## src/rtl/opentrig_frame_pkg.sv

```systemverilog
`default_nettype none
// ============================================================================
// Module      : opentrig_frame_pkg
// Description : Shared definitions for the OpenTrig 128-bit event frame:
//               frame length, framing bytes, field bit positions and the
//               reader FSM state encoding. The SPI slave side uses the same
//               field positions.
// Revision    : 1.0 - initial release
// ============================================================================
package opentrig_frame_pkg;

   localparam int FRAME_BITS = 128;
   localparam logic [7:0] START_BYTE = 8'h7E;
   localparam logic [7:0] END_BYTE   = 8'h7D;

   // Field bit positions within the frame (bit 127 is sent first).
   localparam int START_MSB    = 127;
   localparam int START_LSB    = 120;
   localparam int TRIG_ID_MSB  = 119;
   localparam int TRIG_ID_LSB  = 104;
   localparam int CYCLE_MSB    = 87;
   localparam int CYCLE_LSB    = 40;
   localparam int VETO_BIT     = 39;
   localparam int INT_TRIG_BIT = 38;
   localparam int DATA_MSB     = 31;
   localparam int DATA_LSB     = 8;
   localparam int END_MSB      = 7;
   localparam int END_LSB      = 0;

   typedef enum logic [2:0] {
      ST_IDLE  = 3'd0,
      ST_SETUP = 3'd1,
      ST_LOW   = 3'd2,
      ST_HIGH  = 3'd3,
      ST_HOLD  = 3'd4,
      ST_GAP   = 3'd5
   } reader_state_t;

endpackage : opentrig_frame_pkg
`default_nettype wire

```

## src/rtl/spi_frame_reader_sync.sv

```systemverilog
`default_nettype none
// ============================================================================
// Module      : spi_frame_reader_sync
// Description : Two-flop synchroniser for a single asynchronous input.
// Ports       : clk   - destination clock
//               reset - asynchronous active-high reset (loads RESET_VAL)
//               d     - asynchronous input
//               q     - synchronised output
// Revision    : 1.0 - initial release
// ============================================================================
module spi_frame_reader_sync #(
   parameter logic RESET_VAL = 1'b0
) (
   input  logic clk,
   input  logic reset,
   input  logic d,
   output logic q
);

   logic meta;

   always_ff @(posedge clk or posedge reset) begin
      if (reset) begin
         meta <= RESET_VAL;
         q    <= RESET_VAL;
      end else begin
         meta <= d;
         q    <= meta;
      end
   end

endmodule : spi_frame_reader_sync
`default_nettype wire

```

## src/rtl/spi_frame_reader.sv

```systemverilog
`default_nettype none
// ============================================================================
// Module      : spi_frame_reader
// Description : SPI mode-0 master that reads one 128-bit event frame (MSB
//               first) on an interrupt_n falling edge or a start pulse,
//               checks the 0x7E/0x7D framing bytes and presents the decoded
//               fields with a one-cycle frame_valid / frame_error strobe.
// Ports       : sampling_clk, reset      - clock, async active-high reset
//               interrupt_n, start       - frame requests
//               spi_clk/spi_cs/spi_si    - SPI master outputs
//               spi_so                   - SPI MISO input
//               busy                     - transfer plus CS idle gap active
//               frame_valid/frame_error  - result strobes
//               trigger_id, trigger_cycle, veto, internal_trig, data - fields
// Revision    : 1.0 - initial release
// ============================================================================
module spi_frame_reader
   import opentrig_frame_pkg::*;
#(
   parameter int CLK_DIV  = 4,
   parameter int CS_SETUP = 2,
   parameter int CS_HOLD  = 2,
   parameter int CS_IDLE  = 4
) (
   input  logic        sampling_clk,
   input  logic        reset,
   input  logic        interrupt_n,
   input  logic        start,
   output logic        spi_clk,
   output logic        spi_cs,
   output logic        spi_si,
   input  logic        spi_so,
   output logic        busy,
   output logic        frame_valid,
   output logic        frame_error,
   output logic [15:0] trigger_id,
   output logic [47:0] trigger_cycle,
   output logic        veto,
   output logic        internal_trig,
   output logic [23:0] data
);

   localparam int CNT_W = 16;

   reader_state_t         state;
   logic [CNT_W-1:0]      cnt;
   logic [6:0]            bit_cnt;
   logic [FRAME_BITS-1:0] shift;
   logic                  int_sync;
   logic                  int_prev;
   logic                  request;
   logic                  div_last;

   // interrupt_n idles high, so the chain resets high to avoid a false edge.
   spi_frame_reader_sync #(.RESET_VAL(1'b1)) u_int_sync (
      .clk   (sampling_clk),
      .reset (reset),
      .d     (interrupt_n),
      .q     (int_sync)
   );

   // Only a high-to-low transition requests a frame; a held-low line does not.
   assign request  = (int_prev & ~int_sync) | start;
   assign div_last = (cnt == CNT_W'(CLK_DIV - 1));
   assign spi_si   = 1'b0;

   always_ff @(posedge sampling_clk or posedge reset) begin
      if (reset) begin
         state         <= ST_IDLE;
         cnt           <= '0;
         bit_cnt       <= '0;
         shift         <= '0;
         int_prev      <= 1'b1;
         spi_clk       <= 1'b0;
         spi_cs        <= 1'b1;
         busy          <= 1'b0;
         frame_valid   <= 1'b0;
         frame_error   <= 1'b0;
         trigger_id    <= '0;
         trigger_cycle <= '0;
         veto          <= 1'b0;
         internal_trig <= 1'b0;
         data          <= '0;
      end else begin
         int_prev    <= int_sync;
         frame_valid <= 1'b0;
         frame_error <= 1'b0;

         case (state)
            ST_IDLE: begin
               if (request) begin
                  spi_cs <= 1'b0;
                  busy   <= 1'b1;
                  cnt    <= '0;
                  state  <= ST_SETUP;
               end
            end

            ST_SETUP: begin
               if (cnt == CNT_W'(CS_SETUP - 1)) begin
                  cnt     <= '0;
                  bit_cnt <= 7'd127;
                  state   <= ST_LOW;
               end else begin
                  cnt <= cnt + 1'b1;
               end
            end

            ST_LOW: begin
               if (div_last) begin
                  cnt     <= '0;
                  spi_clk <= 1'b1;
                  state   <= ST_HIGH;
               end else begin
                  cnt <= cnt + 1'b1;
               end
            end

            ST_HIGH: begin
               if (div_last) begin
                  // Sample just before the falling edge: the slave changes
                  // spi_so only after the fall, so this is the widest margin.
                  cnt     <= '0;
                  spi_clk <= 1'b0;
                  shift   <= {shift[FRAME_BITS-2:0], spi_so};
                  if (bit_cnt == 7'd0) begin
                     state <= ST_HOLD;
                  end else begin
                     bit_cnt <= bit_cnt - 1'b1;
                     state   <= ST_LOW;
                  end
               end else begin
                  cnt <= cnt + 1'b1;
               end
            end

            ST_HOLD: begin
               if (cnt == CNT_W'(CS_HOLD - 1)) begin
                  cnt    <= '0;
                  spi_cs <= 1'b1;
                  state  <= ST_GAP;
               end else begin
                  cnt <= cnt + 1'b1;
               end
            end

            ST_GAP: begin
               // First gap cycle is the one in which spi_cs is seen high.
               if (cnt == '0) begin
                  if (shift[START_MSB:START_LSB] == START_BYTE &&
                      shift[END_MSB:END_LSB] == END_BYTE) begin
                     trigger_id    <= shift[TRIG_ID_MSB:TRIG_ID_LSB];
                     trigger_cycle <= shift[CYCLE_MSB:CYCLE_LSB];
                     veto          <= shift[VETO_BIT];
                     internal_trig <= shift[INT_TRIG_BIT];
                     data          <= shift[DATA_MSB:DATA_LSB];
                     frame_valid   <= 1'b1;
                  end else begin
                     frame_error <= 1'b1;
                  end
               end
               if (cnt == CNT_W'(CS_IDLE - 1)) begin
                  cnt   <= '0;
                  busy  <= 1'b0;
                  state <= ST_IDLE;
               end else begin
                  cnt <= cnt + 1'b1;
               end
            end

            default: begin
               state <= ST_IDLE;
            end
         endcase
      end
   end

endmodule : spi_frame_reader
`default_nettype wire

```

## config.mk

```make
export PLATFORM = asap7
export DESIGN_NAME = spi_frame_reader
export DESIGN_NICKNAME = d
export VERILOG_FILES = /design/src/rtl/opentrig_frame_pkg.sv /design/src/rtl/spi_frame_reader_sync.sv /design/src/rtl/spi_frame_reader.sv
export SDC_FILE = /design/constraint.sdc
export NUM_CORES = 1
export LEC_CHECK = 0
export ABC_AREA = 1
export CELL_PAD_IN_SITES_DETAIL_PLACEMENT = 1
export CELL_PAD_IN_SITES_GLOBAL_PLACEMENT = 1
export CORE_ASPECT_RATIO = 0.6
export CORE_MARGIN = 0.75
export CORE_UTILIZATION = 56
export CORNER = TC
export DETAILED_ROUTE_END_ITERATION = 6
export DONT_BUFFER_PORTS = 1
export GPL_ROUTABILITY_DRIVEN = 0
export HOLD_SLACK_MARGIN = 5.0
export PLACE_DENSITY_LB_ADDON = 0.1
export RECOVER_POWER = 50
export SLEW_MARGIN = 10
export SYNTH_ARGS = -nofsm -noshare
export SYNTH_HDL_FRONTEND = slang
export SYNTH_HIERARCHICAL = 1
export SYNTH_MINIMUM_KEEP_SIZE = 0
export SYNTH_SLANG_ARGS = --single-unit
export TNS_END_PERCENT = 100
```

## constraint.sdc

```tcl
# times in ps, capacitances in fF
create_clock -name sampling_clk -period 2390 [get_ports sampling_clk]
set_input_delay 358.5 -clock sampling_clk [delete_from_list [all_inputs] [get_ports sampling_clk]]
set_output_delay 358.5 -clock sampling_clk [all_outputs]
set_load 2 [all_outputs]
```

==> metrics.txt, run 1 <==
PortBufs 0; Detailed Route WL 3273 microns; clock power share 39.5%; Logic pwr share 24.3%; register area share after synthesis 50.25%; antenna cells 0; Crit-path slowest cell INVx1; TritonRoute pass-1 iters 4; part of the cycle the worst path needs 37.62%; largest net degree at the start of global routing 113; Avg WL per Cell 2.029 microns; Setup crit end kind asynchronous set/reset pin; CP max FO 100; first-pass GRT wire length 5330 microns; total CTS buffers 15; Crit path largest cell delay 316 ps; CTS H-Tree Depth 1; min-delay worst type flip-flop to flip-flop; slack of the worst reg-to-reg path 1531 ps; fraction of registers with async set/reset 100.0%; starting density of the core 56.98%; gr ovfl total 0; fill count 2377; Placed Cells 1590; Residual DRC 0; outcome finished, violations left; hold buffers post-CTS 0; adder-cell share of the synthesized area 0%; Final TNS setup 0 ps; family with the most delay on the worst path buffers and inverters; Post-Syn Area 190.1 sq um; largest family of logic cells by synthesized area simple AND/OR/NAND/NOR gates; syn_area_per_cell 0.1469 sq um; violated checks capacitance limit, slew limit; Post-Layout Cell Count 1613; max-slew violations 469; ANT nets after route 0; die area 398.8 sq um; Die Span Y 15.77 microns; Unique masters post-synth 27; vias in the first global route 10.36k; CP cell instances INVx1 -> BUFx2; Leakage Power 129.1 nW; Die Wd 25.29 microns; multi-input combinational cell area 76.89 sq um; fin crit period 899.1 ps; core area 333.6 sq um; deepest clock path buffer count 3; crit path DAT 1008 ps; via count 11.09k; post-synthesis compound-gate area fraction 13.82%; final hold viol count 0; Final Skew 9.388 ps; Yosys reg bits 252; via/cell ratio 6.872; switch share 39.18%; IR Drop Worst-Case VDD 0.0004486 V; CTS Sinks 252; GRT Util Overall 10.12%; setup violators final 0; xor and xnor area share after synthesis 0.5062%; required time worst endpoint 2499 ps; Nets 1508; Worst setup SP type primary input; post_cts resized 0; Rows 52; TritonCTS clock tree built; Psw 88.77 uW; RSZ-0062 raised after global routing no; slew margin rel. -152.6%; postcts setup bufs 0; Setup CP Type primary input to asynchronous set/reset pin; synthesized instance count 1294; CP Buf/Inv Count 2; Cell Int Power 137.7 uW; WHS 51.62 ps; Peak Freq 1112 MHz; # IOs 101; actual slew at the worst max-slew pin 808.3 ps; Worst-Skew Late Latency 84 ps; Top FF cell, synth DFFASRHQNx1; simple-gate share of the synthesized area 26.28%; share of power burned in registers 36.3%; PD cells 1111 nW/um^2; clk slew on worst S/H paths 18 ps; max-cap violations 3; Layout area overhead 7.256%; Yosys Warn Count 33; hpwl dp 2142 microns; layout cell share with drive strength beyond 1 4.904%; drt initial violations 303; Reg area 95.53 sq um; clock root buffer BUFx8
-- logic make-up (layout without fill, tap and decap cells) --
family          count (synthesis)  count (layout)
other cells                     3             253
xor+xnor                        6               6
flops                         252             252
compound gates                259             259
simple gates                  462             462
buf+inv                       312             277
-- area by class of cell --
class | instances | area share, %
Clock buffer | 21 | 2.574
Sequential cell | 252 | 46.85
Multi-Input combinational cell | 727 | 37.71
Tie cell | 253 | 5.428
Tap cell | 104 | 1.487
Clock inverter | 2 | 0.2217
Timing Repair Buffer | 11 | 0.4362
Inverter | 243 | 5.285
-- power by group through the flow --
stage	logic [mW]	clock network (mW)	registers, mW
detailed placement	0.0558	0	0.0841
floorplan	0.0531	0	0.0834
global placement	0.0551	0	0.0841
global route	0.0584	0.0941	0.0824
finish	0.0550	0.0895	0.0821
CTS	0.0559	0.0908	0.0823
-- synth_stat cells, types with 12 or more instances --
cell         count  area (sq um)
DFFASRHQNx1    252         95.53
INVx1          234         10.24
NOR2x1         170         14.87
NAND2x1        140         12.25
AO21x1         132         11.55
OAI21x1        116         13.53
NAND3x1        100         16.04
BUFx2           45         3.281
BUFx6f          17         2.479
AND2x2          12         1.050
AND3x1          12         1.050
-- per-layer routing --
layer	vias up	wire length (microns)	track usage [%]	share of wire, %
M7	-	0	0	0
M5	0	77	1.403	2.4
M1	4128	-	-	-
M2	6439	1352	25.52	41
M4	83	313	3.532	9.6
M6	0	0	0	0
M3	435	1529	19.46	47
-- per-stage QoR --
stage / power (mW) / setup slack (ps) / util [%] / area [sq um]
3_5_place_dp: 0.1399 / 1732 / 59.62 / 198.9
2_1_floorplan: 0.1365 / 1081 / - / 201.0
6_report: 0.2266 / 1491 / 61.12 / 203.9
5_1_grt: 0.2349 / 1456 / 61.12 / 203.9
4_1_cts: 0.2290 / 1819 / 61.32 / 204.6
3_3_place_gp: 0.1392 / 1740 / 59.62 / 198.9
-- final timing paths --
kind	start	endpoint	depth (start not counted)
worst max-delay path	reset	trigger_cycle[41]	2
worst min-delay path	u_int_sync/meta	u_int_sync/q	1
worst min register to register	u_int_sync/meta	u_int_sync/q	1
worst max register to register	state[2]	trigger_cycle[28]	8
max in group sampling_clk	state[2]	trigger_cycle[28]	8
min in group asynchronous	reset	u_int_sync/q	1
-- placed cells by master (no fill, tap or decap), drive strengths merged --
| cell type | count |
|---|---|
| OA21 | 6 |
| CKINVDC | 1 |
| INV | 244 |
| AND3 | 12 |
| XOR2 | 3 |
| BUF | 32 |
| AO21 | 132 |
| TIEHI | 252 |
| OR3 | 4 |
| AOI21 | 5 |
| OR4 | 2 |
| TIELO | 1 |
| DFFASRHQN | 252 |
| XNOR2 | 3 |
| AND4 | 3 |
| NOR2 | 177 |
| NOR3 | 11 |
| AND2 | 12 |
| NAND3 | 100 |
| NAND2 | 141 |
| OAI21 | 116 |
-- flip-flops by register name, indices dropped and copies added, names as in the netlist, 3 cells and up --
signal and count:
data 24, state 3, cnt 16, trigger_id 16, shift 128, bit_cnt 7, trigger_cycle 48
Power figures use the tool's default switching activity.
==> inputs of run 2 (changes only) <==
--- a/config.mk
+++ b/config.mk
@@ -10,7 +10,7 @@
 export CELL_PAD_IN_SITES_GLOBAL_PLACEMENT = 1
 export CORE_ASPECT_RATIO = 0.6
 export CORE_MARGIN = 0.75
-export CORE_UTILIZATION = 56
+export CORE_UTILIZATION = 52
 export CORNER = TC
 export DETAILED_ROUTE_END_ITERATION = 6
 export DONT_BUFFER_PORTS = 1
==> constraint.sdc (replaced) <==
# times in ps, capacitances in fF
create_clock -name sampling_clk -period 905 [get_ports sampling_clk]
set_input_delay 135.75 -clock sampling_clk [delete_from_list [all_inputs] [get_ports sampling_clk]]
set_output_delay 135.75 -clock sampling_clk [all_outputs]
set_load 2 [all_outputs]
==> metrics.txt, run 2 (synthesized netlist as in run 1, its figures left out) <==
R2R Path End trigger_cycle[28] (unchanged); worst reg2reg startpoint cnt[9] (was state[2]); min-delay worst type primary input to asynchronous set/reset pin (was flip-flop to flip-flop); Layout area overhead 7.854% (was 7.256%); fin util 57.11% (was 61.12%); outcome finished, violations left (unchanged); crit path DAT 637 ps (was 1008 ps); setup violators final 0 (unchanged); Detailed Route WL 3334 microns (was 3273 microns); deepest clock path buffer count 3 (unchanged); Worst setup SP type flip-flop (was primary input); gr ovfl total 0 (unchanged); die area 427.0 sq um (was 398.8 sq um); CTS H-Tree Depth 1 (unchanged); antenna cells 0 (unchanged); via count 11.17k (was 11.09k); fin crit period 575.8 ps; Largest regs shift: 128 flops, trigger_cycle: 48 flops, data: 24 flops (unchanged); Rows 54 (was 52); clock root buffer BUFx8 (unchanged); GRT Util Overall 9.621% (was 10.12%); RSZ-0062 raised after global routing no (unchanged); clk slew on worst S/H paths 25 ps (was 18 ps); final hold viol count 0 (unchanged); Final Skew 12.26 ps (was 9.388 ps); post_cts resized 0 (unchanged); WL M2 1450 microns (was 1352 microns); ANT nets after route 0 (unchanged); CTS Sinks 252 (unchanged); via/cell ratio 6.903 (was 6.872); Nets 1506 (was 1508); Residual DRC 0 (unchanged); required time worst endpoint 966 ps (was 2499 ps); first-pass GRT wire length 5386 microns (was 5330 microns); IR Drop Worst-Case VDD 0.001629 V (was 0.0004486 V); max-cap violations 2 (was 3); TritonCTS clock tree built (unchanged); largest net degree at the start of global routing 163 (was 113); most frequent cells in the layout DFFASRHQNx1, TIEHIx1, INVx1 (unchanged); slack of the worst reg-to-reg path 329 ps (was 1531 ps); Top reg by flops shift (unchanged); Worst-Skew Late Latency 89 ps (was 84 ps); M3 wire len 1473 microns (was 1529 microns); hpwl dp 2170 microns (was 2142 microns); part of the cycle the worst path needs 63.63%; Final TNS setup 0 ps (unchanged); hold buffers post-CTS 0 (unchanged); M4 routed WL 322 microns (was 313 microns); Leakage Power 131.1 nW (was 129.1 nW); core area 359.0 sq um (was 333.6 sq um); Die Wd 26.18 microns (was 25.29 microns); PortBufs 0 (unchanged); TritonRoute pass-1 iters 4 (unchanged); slew margin rel. -78.82% (was -152.6%); Setup crit end kind flip-flop (was asynchronous set/reset pin); PD cells 2986 nW/um^2 (was 1111 nW/um^2); CP startpoint cnt[9] (was reset); Setup CP Type flip-flop to flip-flop (was primary input to asynchronous set/reset pin); vias in the first global route 10.32k (was 10.36k); # IOs 101 (unchanged); max-slew violations 255 (was 469); Avg WL per Cell 2.061 microns (was 2.029 microns); Die Span Y 16.31 microns (was 15.77 microns); Final Power 612.1 uW (was 226.6 uW); total CTS buffers 15 (unchanged); starting density of the core 52.95% (was 56.98%); R2R depth 8 (unchanged); Peak Freq 1737 MHz; CP max FO 46 (was 100); actual slew at the worst max-slew pin 572.2 ps (was 808.3 ps); layout cell share with drive strength beyond 1 5.497% (was 4.904%); Largest register FFs 128 (unchanged); postcts setup bufs 0 (unchanged); drt initial violations 333 (was 303); violated checks capacitance limit, slew limit (unchanged); Worst setup endpoint trigger_cycle[28] (was trigger_cycle[41])
[run 2: area by class of cell]
cell class	count	area, sq um
Fill cell	2478	154.0
Sequential cell	252	95.53
Multi-Input combinational cell	727	77.20
Tie cell	253	11.07
Inverter	243	10.89
Clock buffer	24	5.672
Tap cell	108	3.149
Timing Repair Buffer	9	0.9914
Clock inverter	2	0.5249
[run 2: where the power goes]
| group | leakage (nW) | switching (mW) | total [mW] | internal [mW] |
|---|---|---|---|---|
| combinational | 86.1 | 0.109 | 0.148 | 0.0384 |
| clock | 9.05 | 0.117 | 0.248 | 0.131 |
| sequential | 36.0 | 0.0131 | 0.217 | 0.203 |
| total | 131 | 0.239 | 0.612 | 0.373 |
[run 2: stage by stage]
step,instances,setup WS [ps],hold WS [ps],area [sq um]
6_report,1618,329.2,28.41,205.0
5_1_grt,1618,306.0,23.11,205.0
4_1_cts,1617,334.1,20.84,205.2
3_5_place_dp,1591,337.7,53.76,199.0
3_3_place_gp,1591,347.5,51.42,199.0
2_1_floorplan,1544,292.3,51.39,201.0
[run 2: critical path, cell delays in order, from the launching register on]
cell and delay (ps):
DFFASRHQNx1 80, NAND2x1 35, NOR2x1 17, NAND2x1 30
NOR2x2 80, INVx4 112, BUFx3 105, OAI21x1 27
NAND2x1 18
[run 2: metal layers]
| metal | share of wire (%) | global-route usage, % | vias to the layer above |
|---|---|---|---|
| M6 | 0 | 0 | 0 |
| M2 | 43 | 26.06 | 6427 |
| M5 | 2.6 | 1.470 | 0 |
| M4 | 9.7 | 2.996 | 89 |
| M1 | - | - | 4125 |
| M7 | 0 | 0 | - |
| M3 | 44 | 17.20 | 528 |
[run 2: worst min-delay path by stage]
stage	start	end	slack, ps	depth (start not counted)
after floorplan	u_int_sync/meta	u_int_sync/q	51	1
after global placement	u_int_sync/meta	u_int_sync/q	51	1
after detailed placement	u_int_sync/meta	u_int_sync/q	54	1
after CTS	reset	u_int_sync/meta	21	1
after global routing	interrupt_n	u_int_sync/meta	23	0
final	reset	u_int_sync/meta	28	1
==> inputs of run 3 (changes only) <==
==> constraint.sdc (replaced) <==
# times in ps, capacitances in fF
create_clock -name sampling_clk -period 596 [get_ports sampling_clk]
set_input_delay 89.4 -clock sampling_clk [delete_from_list [all_inputs] [get_ports sampling_clk]]
set_output_delay 89.4 -clock sampling_clk [all_outputs]
set_load 2 [all_outputs]
==> metrics.txt, run 3 (synthesized netlist as in run 1, its figures left out) <==
Final Power 928.7 uW (was 612.1 uW); Leakage Power 134.4 nW (was 131.1 nW); Setup CP Type primary input to asynchronous set/reset pin (was flip-flop to flip-flop); via/cell ratio 6.856 (was 6.903); IR Drop Worst-Case VDD 0.001962 V (was 0.001629 V); starting density of the core 52.95% (unchanged); multi-input combinational cell area 77.20 sq um (unchanged); Reg area 95.53 sq um (unchanged); die area 427.0 sq um (unchanged); Final Skew 8.542 ps (was 12.26 ps); GRT Util Overall 9.773% (was 9.621%); via count 11.16k (was 11.17k); vias in the first global route 10.50k (was 10.32k); Avg WL per Cell 2.089 microns (was 2.061 microns); CTS H-Tree Depth 1 (unchanged); actual slew at the worst max-slew pin 415.6 ps (was 572.2 ps); Worst-Skew Late Latency 85 ps (was 89 ps); Nets 1516 (was 1506); required time worst endpoint 696 ps (was 966 ps); Largest regs shift: 128 flops, trigger_cycle: 48 flops, data: 24 flops (unchanged); M4 routed WL 279 microns (was 322 microns); Die Wd 26.18 microns (unchanged); Layout area overhead 8.537% (was 7.854%); fin crit period 503.3 ps; clock root buffer BUFx8 (unchanged); max-cap violations 0 (was 2); Final TNS setup 0 ps (unchanged); total CTS buffers 15 (unchanged); deepest clock path buffer count 3 (unchanged); max-slew violations 113 (was 255); Setup crit end kind asynchronous set/reset pin (was flip-flop); slew margin rel. -29.87% (was -78.82%); hpwl dp 2221 microns (was 2170 microns); CTS Sinks 252 (unchanged); PD cells 4501 nW/um^2 (was 2986 nW/um^2); CP max FO 97 (was 46); M3 wire len 1568 microns (was 1473 microns); final hold viol count 0 (unchanged); largest net degree at the start of global routing 111 (was 163); TritonCTS clock tree built (unchanged); # IOs 101 (unchanged); worst reg2reg startpoint state[1] (was cnt[9]); first-pass GRT wire length 5441 microns (was 5386 microns); RSZ-0062 raised after global routing no (unchanged); R2R depth 8 (unchanged); antenna cells 0 (unchanged); most frequent cells in the layout DFFASRHQNx1, TIEHIx1, INVx1 (unchanged); outcome finished, violations left (unchanged); Detailed Route WL 3398 microns (was 3334 microns); setup violators final 0 (unchanged); clk slew on worst S/H paths 19 ps (was 25 ps); fill count 2470 (was 2478); slack of the worst reg-to-reg path 154 ps (was 329 ps); crit path DAT 604 ps (was 637 ps); core area 359.0 sq um (unchanged); Top reg by flops shift (unchanged); Die Span Y 16.31 microns (unchanged); PortBufs 0 (unchanged); Residual DRC 0 (unchanged); TritonRoute pass-1 iters 3 (was 4); Worst setup SP type primary input (was flip-flop); gr ovfl total 0 (unchanged); Rows 54 (unchanged); violated checks slew limit (was capacitance limit, slew limit); Largest register FFs 128 (unchanged); WL M2 1476 microns (was 1450 microns); layout cell share with drive strength beyond 1 6.057% (was 5.497%); ANT nets after route 0 (unchanged); part of the cycle the worst path needs 84.45%; R2R Path End shift[107] (was trigger_cycle[28]); min-delay worst type primary input to asynchronous set/reset pin (unchanged); Peak Freq 1987 MHz; drt initial violations 284 (was 333)
## run 3: changes by cell type in the layout (fill, tap and decap cells not counted), sizes merged
cell | previous run | this run
BUF | 33 | 41
INV | 244 | 245
## run 3: critical path, cell delays in order
cell    delay [ps]
BUFx2           17
INVx1          138
BUFx2          143
BUFx10         104
## run 3: power breakdown
part	leakage (nW)	internal [mW]	switching (mW)
Combinational	89.6	0.0628	0.168
Clock	8.76	0.193	0.175
Sequential	36.0	0.309	0.0203
Total	134	0.565	0.363
## run 3: metal layers
layer  track usage [%]  vias up  part of all wire (%)
M3               18.52      452                    46
M6                   0        0                     0
M1                   -     4146                     -
M2               25.60     6463                    43
M4               2.932       94                   8.2
M5               1.151        0                   2.2
M7                   0        -                     0
## run 3: what timing repair did
action / in CTS / in global routing
gates resized for setup: 0 / 0
endpoints found under the hold margin: 32 / 0
hold buffers: 3 / 0
setup buffers: 0 / 0
## run 3: metrics by stage
stage | setup WS, ps | hold slack, ps | cells | cell area, sq um | utilization (%)
6_report | 92.71 | 6.588 | 1627 | 206.3 | 57.47
4_1_cts | 172.5 | 8.040 | 1626 | 206.4 | 57.49
5_1_grt | 80.77 | 3.299 | 1627 | 206.3 | 57.47
2_1_floorplan | 29.66 | 51.39 | 1544 | 201.0 | -
3_3_place_gp | 182.9 | 51.62 | 1598 | 200.2 | 55.77
3_5_place_dp | 178.8 | 51.97 | 1598 | 200.2 | 55.77
## run 3: area by class of cell
cell class | count | share of cell area, %
Clock inverter | 3 | 0.2473
Clock buffer | 22 | 2.643
Timing Repair Buffer | 19 | 1.223
Multi-Input combinational cell | 727 | 37.42
Tap cell | 108 | 1.526
Sequential cell | 252 | 46.30
Tie cell | 253 | 5.364
Inverter | 243 | 5.279
## run 3: worst max path at each step
stage,startpoint,to,slack [ps],cells after the start
2_1_floorplan,reset,int_prev,30,1
3_3_place_gp,state[1],shift[76],183,8
3_5_place_dp,state[1],shift[81],179,8
4_1_cts,state[1],shift[81],173,8
5_1_grt,reset,data[16],81,4
6_report,reset,data[17],93,4
